**src/rtl/multiplier_2x3.sv**
```systemverilog
// Unsigned 2-bit x 3-bit multiplier: AND-gate partial products reduced by
// half/full adders, followed by a single register stage qualified by in_valid.

module multiplier_2x3 (
    input  logic       clk,
    input  logic       rst_n,
    input  logic       in_valid,
    input  logic [1:0] m,
    input  logic [2:0] q,
    output logic [4:0] p,
    output logic       out_valid
);

    // Adder cells return {carry, sum}.
    function automatic logic [1:0] halfAdd(input logic a, input logic b);
        return {a & b, a ^ b};
    endfunction

    function automatic logic [1:0] fullAdd(input logic a, input logic b, input logic c);
        return {(a & b) | (a & c) | (b & c), a ^ b ^ c};
    endfunction

    logic [2:0] w_pp0;
    logic [2:0] w_pp1;
    logic [1:0] w_bit1;
    logic [1:0] w_bit2;
    logic [1:0] w_bit3;
    logic [4:0] w_prod;

    assign w_pp0 = {3{m[0]}} & q;
    assign w_pp1 = {3{m[1]}} & q;

    // Row 1 is shifted by one column; each column feeds its carry upward.
    assign w_bit1 = halfAdd(w_pp0[1], w_pp1[0]);
    assign w_bit2 = fullAdd(w_pp0[2], w_pp1[1], w_bit1[1]);
    assign w_bit3 = halfAdd(w_pp1[2], w_bit2[1]);

    assign w_prod = {w_bit3[1], w_bit3[0], w_bit2[0], w_bit1[0], w_pp0[0]};

    logic [4:0] r_p;
    logic       r_outValid;

    always_ff @(posedge clk or negedge rst_n) begin
        if (!rst_n) begin
            r_p        <= 5'd0;
            r_outValid <= 1'b0;
        end else begin
            r_outValid <= in_valid;
            if (in_valid) begin
                r_p <= w_prod;
            end
        end
    end

    assign p         = r_p;
    assign out_valid = r_outValid;

endmodule

```
**config.mk**
```make
export PLATFORM = asap7
export DESIGN_NAME = multiplier_2x3
export DESIGN_NICKNAME = d
export VERILOG_FILES = /design/src/rtl/multiplier_2x3.sv
export SDC_FILE = /design/constraint.sdc
export NUM_CORES = 1
export LEC_CHECK = 0
export ABC_AREA = 1
export BUFFER_PORTS_ARGS = -buffer_cell BUFx4_ASAP7_75t_R
export CORE_AREA = 1 1 5.1 5.3
export CORNER = BC
export CTS_BUF_LIST = BUFx8_ASAP7_75t_R BUFx16f_ASAP7_75t_R
export DETAILED_ROUTE_END_ITERATION = 7
export DIE_AREA = 0 0 6.1 6.3
export HOLD_SLACK_MARGIN = 10.0
export SYNTH_ARGS = -nofsm -noshare
export SYNTH_HDL_FRONTEND = slang
export SYNTH_SLANG_ARGS = --single-unit
export TNS_END_PERCENT = 5
```
**constraint.sdc**
```tcl
# times in ps, capacitances in fF
create_clock -name clk -period 100 [get_ports clk]
set_input_delay 15 -clock clk [delete_from_list [all_inputs] [get_ports clk]]
set_output_delay 15 -clock clk [all_outputs]
set_load 1 [all_outputs]
```
==> flow_summary.yaml, run 1 <==
layout:
  drive_gt1_frac: 0.493
  syn2layout_area_growth_pct: 72.9
  instances_no_fill: 101
  antennaDiodeCount: 0
  fill_cells: 90
  register_area_um2: 2.27
  fin_area_um2: 9.13
  layout_common_cells: "INVx1, BUFx4"
  multiInputGateArea_um2: 2.54
  nNetsFinal: 81
critical_path:
  critPathArrivalTime_ps: 95
  path_max_fanout: 2
  worstPathRequired_ps: 85
  worstSetupEndpointType: "output port"
  critical_path_class: "reg -> out"
  start_kind: "flip-flop"
sta:
  worst_slack_ps: -10.1
  clock.fmax_mhz: 9080
  worstMarginPinSlew_ps: 23.1
  post-route-min-period_ps: 110
  finClkSkew_ps: 0
  final-hold-violation-count: 0
  drv_slew: 0
  rsz0062_at_grt: "yes"
  finalCritPeriodShare: 1.10
  maxSlewHeadroom: 0.928
  setup_viol: 6
  setup_tns_ps: -48.2
  hold_ws_ps: 11.0
synth:
  ys_types: 13
  synth_area_um2: 5.28
  synth-warning-count: 1
  ys_seq_area_frac: 0.431
  synthCells: 40
  synth-seq-cells: 6
  syn_area_per_cell_um2: 0.132
detailed_routing:
  vias_per_cell: 3.99
  ant_nets: 0
  routed_wirelength_um: 83
  drcViolationCount: 0
  wire_per_inst_um: 0.822
  num_vias: 403
  firstDrtPassIters: 2
  wl_m4_um: 14
  m2Wirelength_um: 27
  m3WireLength_um: 35
  drtIter0Drc: 4
status:
  violations: "setup timing"
  status: "complete, but fails checks"
die:
  boundaryPins: 14
  initial_core_util: 0.322
  die_area_um2: 38.4
  rows: 15
  core_um2: 16.4
  die_x_um: 6.10
  die_y_um: 6.30
grt:
  grtUsageTotal: 0.0326
  grt_pass1_vias: 383
  grt_pass1_wl_um: 145
  grt_overflow_total: 0
  grt_max_degree: 7
clocking:
  cts_made_buffers: 3
  clock-sinks: 6
  tritoncts: "done"
  clock_latency_ps: 31
  cts-root-buf: "BUFx8"
  clk_pin_slew_ps: 7
  htreeDepth: 1
  clock_path_buffers: 2
hold_path:
  hold_path_class: "in -> reg"
power_and_ir_drop:
  p_leak_nw: 4.85
  p_per_area_mw_per_mm2: 36300
  total_power_w: 0.000331
  vdd_ir_drop_max_v: 0.00873
placed_design:
  routabilityCongestion: 0.466
  dpl.hpwl_um: 71.9
  io_buffers: 13
  dp.cells: 89
  placed_area_um2: 7.79
flow_run:
  cap_violations: 0
[cell usage after synthesis, drive strengths merged]
library cell | count | share of area
OAI21 | 1 | 0.022
NOR2 | 5 | 0.094
AOI21 | 4 | 0.088
NAND2 | 8 | 0.18
AND3 | 1 | 0.017
DFFASRHQN | 6 | 0.43
INV | 9 | 0.080
TIEHI | 1 | 0.0083
AND2 | 2 | 0.033
AO21 | 3 | 0.050
[report_power, final]
part           total [W]  internal (W)  leakage [nW]  switching [W]
clock network   0.000171      0.000135         0.457      0.0000356
logic          0.0000821     0.0000439          3.72      0.0000382
registers      0.0000784     0.0000758         0.673     0.00000265
[registers in the layout, indices dropped and copies added (netlist names)]
| name | count |
|---|---|
| p | 5 |
| out_valid | 1 |
[worst max-delay path, stage by stage, from the launching register on]
cell         delay [ps]
DFFASRHQNx1          41
INVx1                10
BUFx4f               13
[metrics by stage]
| stage | worst slack (ps) | util |
|---|---|---|
| 3_5_place_dp | 2.11 | 0.475 |
| 2_1_floorplan | 14.9 | - |
| 6_report | -10.1 | 0.556 |
| 4_1_cts | -10.4 | 0.556 |
| 3_3_place_gp | 3.12 | 0.475 |
| 5_1_grt | -12.8 | 0.556 |
[cells by family (layout without fill, tap and decap cells)]
logic type	count (synthesis)	in the layout	share of synthesized area
simple gates	16	16	0.320
buf+inv	9	35	0.0801
compound gates	8	8	0.160
flops	6	6	0.431
other cells	1	6	0.00829
[area by class of cell]
class	instances	share of cell area
Multi-Input combinational cell	24	0.278
Tie cell	6	0.0288
Clock buffer	3	0.0575
Sequential cell	6	0.249
Inverter	9	0.0463
Timing Repair Buffer	23	0.244
Tap cell	30	0.0958
[worst paths after layout]
kind / endpoint / cells past startpoint / from / slack (ps)
setup / recovery: p[2] / 2 / p[2] / -10
setup reg to reg: p[2] / 4 / p[2] / 3
hold reg to reg: p[3] / 4 / p[3] / 59
hold / removal: p[1] / 4 / m[1] / 11
max in group asynchronous: p[3] / 4 / rst_n / 71
min in group asynchronous: p[1] / 4 / rst_n / 20
[metal layers]
layer	up-vias	GRT usage	part of all wire
M7	-	0	0
M6	0	0	0
M5	0	0.0337	0.060
M4	6	0.0264	0.17
M3	22	0.0480	0.42
M2	200	0.0579	0.33
M1	175	-	-
[repair_timing]
item	4_1_cts	5_1_grt
setup buffers	5	0
endpoints found under the setup margin	6	6
resized for setup	6	0
hold endpoints to repair	7	0
cloned	0	0
hold buffers	4	0
Power figures use the tool's default switching activity.
==> run 2, diff against run 1 <==
CTS_BUF_LIST = unset   (was BUFx8_ASAP7_75t_R BUFx16f_ASAP7_75t_R)
PLACE_DENSITY_LB_ADDON = 0.3   (was unset)
==> flow_summary.yaml, run 2 (synthesized netlist as in run 1, its figures left out) <==
sta:
  setup_tns_ps: -28.7
  maxSlewHeadroom: 0.927
  finClkSkew_ps: 0
  setup_viol: 6
  worst_slack_ps: -7.51
  clock.fmax_mhz: 9300
  post-route-min-period_ps: 108
  hold_ws_ps: 11.5
  rsz0062_at_grt: "yes"
  final-hold-violation-count: 0
  worstMarginPinSlew_ps: 23.2
  finalCritPeriodShare: 1.08
  drv_slew: 0
flow_run:
  cap_violations: 0
detailed_routing:
  vias_per_cell: 3.93
  routed_wirelength_um: 88
  wire_per_inst_um: 0.880
  num_vias: 393
  ant_nets: 0
  drtIter0Drc: 7
  drcViolationCount: 0
  firstDrtPassIters: 2
clocking:
  clock_latency_ps: 26
  clk_pin_slew_ps: 9
  tritoncts: "done"
  clock_path_buffers: 2
  cts_made_buffers: 3
  clock-sinks: 6
  htreeDepth: 1
  cts-root-buf: "BUFx2"
placed_design:
  dp_slack_ps: 2.34
  dpl.hpwl_um: 74.6
  routabilityCongestion: 0.458
  io_buffers: 13
  dp.cells: 89
layout:
  instances_no_fill: 100
  syn2layout_area_growth_pct: 65.7
  layout_common_cells: "INVx1, BUFx4"
  fill_cells: 97
  nNetsFinal: 80
  largest_reg_flops: 5
  drive_gt1_frac: 0.486
  antennaDiodeCount: 0
die:
  initial_core_util: 0.322
  die_x_um: 6.10
  core_um2: 16.4
  rows: 15
  die_area_um2: 38.4
  die_y_um: 6.30
  boundaryPins: 14
grt:
  grt_pass1_vias: 411
  grt_pass1_wl_um: 152
  grt_max_degree: 7
  grtUsageTotal: 0.0324
  grt_overflow_total: 0
hold_path:
  hold_path_class: "in -> async"
power_and_ir_drop:
  seqPwrFrac: 0.339
  clock_power_share: 0.308
  p_sw_frac: 0.314
  p_comb_frac: 0.353
  p_per_area_mw_per_mm2: 26400
  total_power_w: 0.000231
  p_switching_w: 0.0000726
  internal_power_w: 0.000159
  p_leak_nw: 4.48
  vdd_ir_drop_max_v: 0.00579
critical_path:
  critical_path_class: "reg -> out"
  worstPathRequired_ps: 85
  worstSetupEndpointType: "output port"
  start_kind: "flip-flop"
  critPathArrivalTime_ps: 93
  path_max_fanout: 2
status:
  status: "complete, but fails checks"
  violations: "setup timing"
run 2: cell count changes in the layout (fill, tap and decap cells not counted), sizes merged:
| cell | previous run | this run |
|---|---|---|
| BUF | 26 | 25 |
run 2: final cells by class:
type	instances	area, um^2	share of cell area
inverters	9	0.423	0.0483
flip-flops and latches	6	2.27	0.260
well taps	30	0.875	0.100
tie cells	6	0.262	0.0300
multi-input cells	24	2.54	0.290
repair buffers	22	2.16	0.247
clock buffers	3	0.219	0.0250
run 2: power by group through the flow:
stage          Clock [W]  Combinational, W  Sequential (W)
2_1_floorplan          0         0.0000338       0.0000796
3_3_place_gp           0         0.0000672       0.0000797
3_5_place_dp           0         0.0000674       0.0000799
4_1_cts        0.0000723         0.0000821       0.0000783
5_1_grt        0.0000746         0.0000853       0.0000785
6_report       0.0000712         0.0000816       0.0000784
run 2: path summary, 6_finish.rpt:
| kind | startpoint | end | slack, ps | depth (start not counted) |
|---|---|---|---|---|
| worst min-delay path | rst_n | p[2] | 12 | 3 |
| worst max-delay path | p[2] | p[2] | -8 | 2 |
| worst min register to register | p[3] | p[3] | 59 | 4 |
| max in group asynchronous | rst_n | p[3] | 77 | 3 |
| min in group clk | m[1] | p[1] | 16 | 4 |
| worst max register to register | p[2] | p[2] | 2 | 4 |
run 2: worst max-delay path, stage by stage (launching register included):
cell and delay, ps:
DFFASRHQNx1 42, INVx1 11, BUFx4f 13
run 2: timing repair:
action | 4_1_cts | 5_1_grt
hold buffers | 3 | 0
setup endpoints to repair | 6 | 7
setup buffers | 5 | 0
pin swaps | 0 | 0
gates resized for setup | 6 | 0
hold endpoints to repair | 7 | 0
run 2: through the flow:
step / area [um^2] / utilization
after global placement: 7.79 / 0.475
after floorplan: 5.50 / -
after detailed placement: 7.79 / 0.475
after global routing: 8.75 / 0.533
after CTS: 8.75 / 0.533
final: 8.75 / 0.533
run 2: per-layer routing:
metal	wire length, um	up-vias	GRT usage	share of wire
M3	41	22	0.0537	0.47
M7	0	-	0	0
M6	0	0	0	0
M1	-	173	-	-
M5	7	0	0.0337	0.080
M2	29	189	0.0589	0.33
M4	10	9	0.0161	0.11
==> run 3, diff against run 2 <==
CORE_AREA = unset   (was 1 1 5.1 5.3)
CORE_MARGIN = 1   (was unset)
CORE_UTILIZATION = 30   (was unset)
DIE_AREA = unset   (was 0 0 6.1 6.3)
==> flow_summary.yaml, run 3 (synthesized netlist as in run 1, its figures left out) <==
status:
  status: "complete, but fails checks"
  violations: "setup timing"
detailed_routing:
  vias_per_cell: 3.95
  wire_per_inst_um: 0.851
  num_vias: 399
  ant_nets: 0
  routed_wirelength_um: 86
  firstDrtPassIters: 1
  drtIter0Drc: 0
  drcViolationCount: 0
sta:
  worstMarginPinSlew_ps: 23.0
  worst_slack_ps: -6.63
  setup_tns_ps: -26.7
  finalCritPeriodShare: 1.07
  post-route-min-period_ps: 107
  clock.fmax_mhz: 9380
  setup_viol: 6
  final-hold-violation-count: 0
  maxSlewHeadroom: 0.928
  drv_slew: 0
  rsz0062_at_grt: "yes"
  finClkSkew_ps: 0
placed_design:
  placed_area_um2: 7.79
  dpl.hpwl_um: 73.8
  io_buffers: 13
  dp_slack_ps: 2.20
  routabilityCongestion: 0.459
clocking:
  cts-root-buf: "BUFx2"
  htreeDepth: 1
  clock-sinks: 6
  clock_path_buffers: 2
  cts_made_buffers: 3
  clk_pin_slew_ps: 9
  tritoncts: "done"
  clock_latency_ps: 26
critical_path:
  critPathArrivalTime_ps: 92
  critical_path_class: "reg -> out"
  worstSetupEndpointType: "output port"
  r2r_slack_ps: 2
  start_kind: "flip-flop"
  r2r-start: "p[2]"
  worstPathRequired_ps: 85
  path_max_fanout: 2
  setup.worst_path.start: "p[2]"
grt:
  grtUsageTotal: 0.0360
  grt_pass1_vias: 402
  grt_max_degree: 7
  grt_pass1_wl_um: 154
  grt_overflow_total: 0
layout:
  nNetsFinal: 81
  fin_area_um2: 8.82
  fill_cells: 107
  layout_common_cells: "INVx1, BUFx2, BUFx4"
  antennaDiodeCount: 0
  largest_reg_flops: 5
  drive_gt1_frac: 0.493
  syn2layout_area_growth_pct: 67.1
flow_run:
  cap_violations: 0
die:
  die_x_um: 6.19
  initial_core_util: 0.313
  die_area_um2: 38.4
  core_um2: 16.8
  boundaryPins: 14
  die_y_um: 6.19
  rows: 15
power_and_ir_drop:
  p_per_area_mw_per_mm2: 26200
  total_power_w: 0.000231
  p_leak_nw: 4.52
  vdd_ir_drop_max_v: 0.00508
hold_path:
  hp-start: "m[1]"
  hold_path_class: "in -> reg"
-- run 3: cell types whose count changed in the layout (fill, tap and decap cells not counted) --
cell   previous run  this run
BUFx2             6         7
-- run 3: stage by stage --
| stage | hold WS, ps | std cells | utilization |
|---|---|---|---|
| floorplan | -1.90 | 45 | - |
| global placement | 17.2 | 89 | 0.462 |
| detailed placement | 16.9 | 89 | 0.462 |
| CTS | 10.1 | 99 | 0.515 |
| global route | 14.4 | 101 | 0.524 |
| finish | 15.0 | 101 | 0.524 |
-- run 3: worst paths after layout --
kind / to / cells past startpoint
max in group asynchronous: out_valid / 4
min in group asynchronous: p[4] / 4
hold / removal: p[1] / 4
hold reg to reg: p[3] / 4
setup reg to reg: p[2] / 4
setup / recovery: p[2] / 2
-- run 3: cell type report --
cell class	instances	area, um^2	share of cell area
multi-input cells	24	2.54	0.288
flip-flops and latches	6	2.27	0.258
repair buffers	23	2.23	0.253
well taps	30	0.875	0.0992
inverters	9	0.423	0.0479
tie cells	6	0.262	0.0298
clock buffers	3	0.219	0.0248
-- run 3: critical path, stage by stage, from the launching register on --
cell and delay [ps]:
DFFASRHQNx1 42, INVx1 10, BUFx4f 13
-- run 3: per-layer routing --
layer | part of all wire | wire, um | GRT usage
M7 | 0 | 0 | 0
M6 | 0 | 0 | 0
M5 | 0.081 | 7 | 0.0348
M4 | 0.10 | 9 | 0.0199
M3 | 0.44 | 38 | 0.0616
M2 | 0.35 | 30 | 0.0650
-- run 3: what timing repair did --
action	4_1_cts	5_1_grt
endpoints found under the setup margin	6	6
resized for setup	6	0
hold endpoints to repair	6	4
hold buffers	2	2
setup buffers	5	0
-- run 3: power by group --
part / internal, W / switching (W) / total, W
Combinational: 0.0000439 / 0.0000384 / 0.0000823
Sequential: 0.0000756 / 0.00000282 / 0.0000784
Clock: 0.0000397 / 0.0000307 / 0.0000704
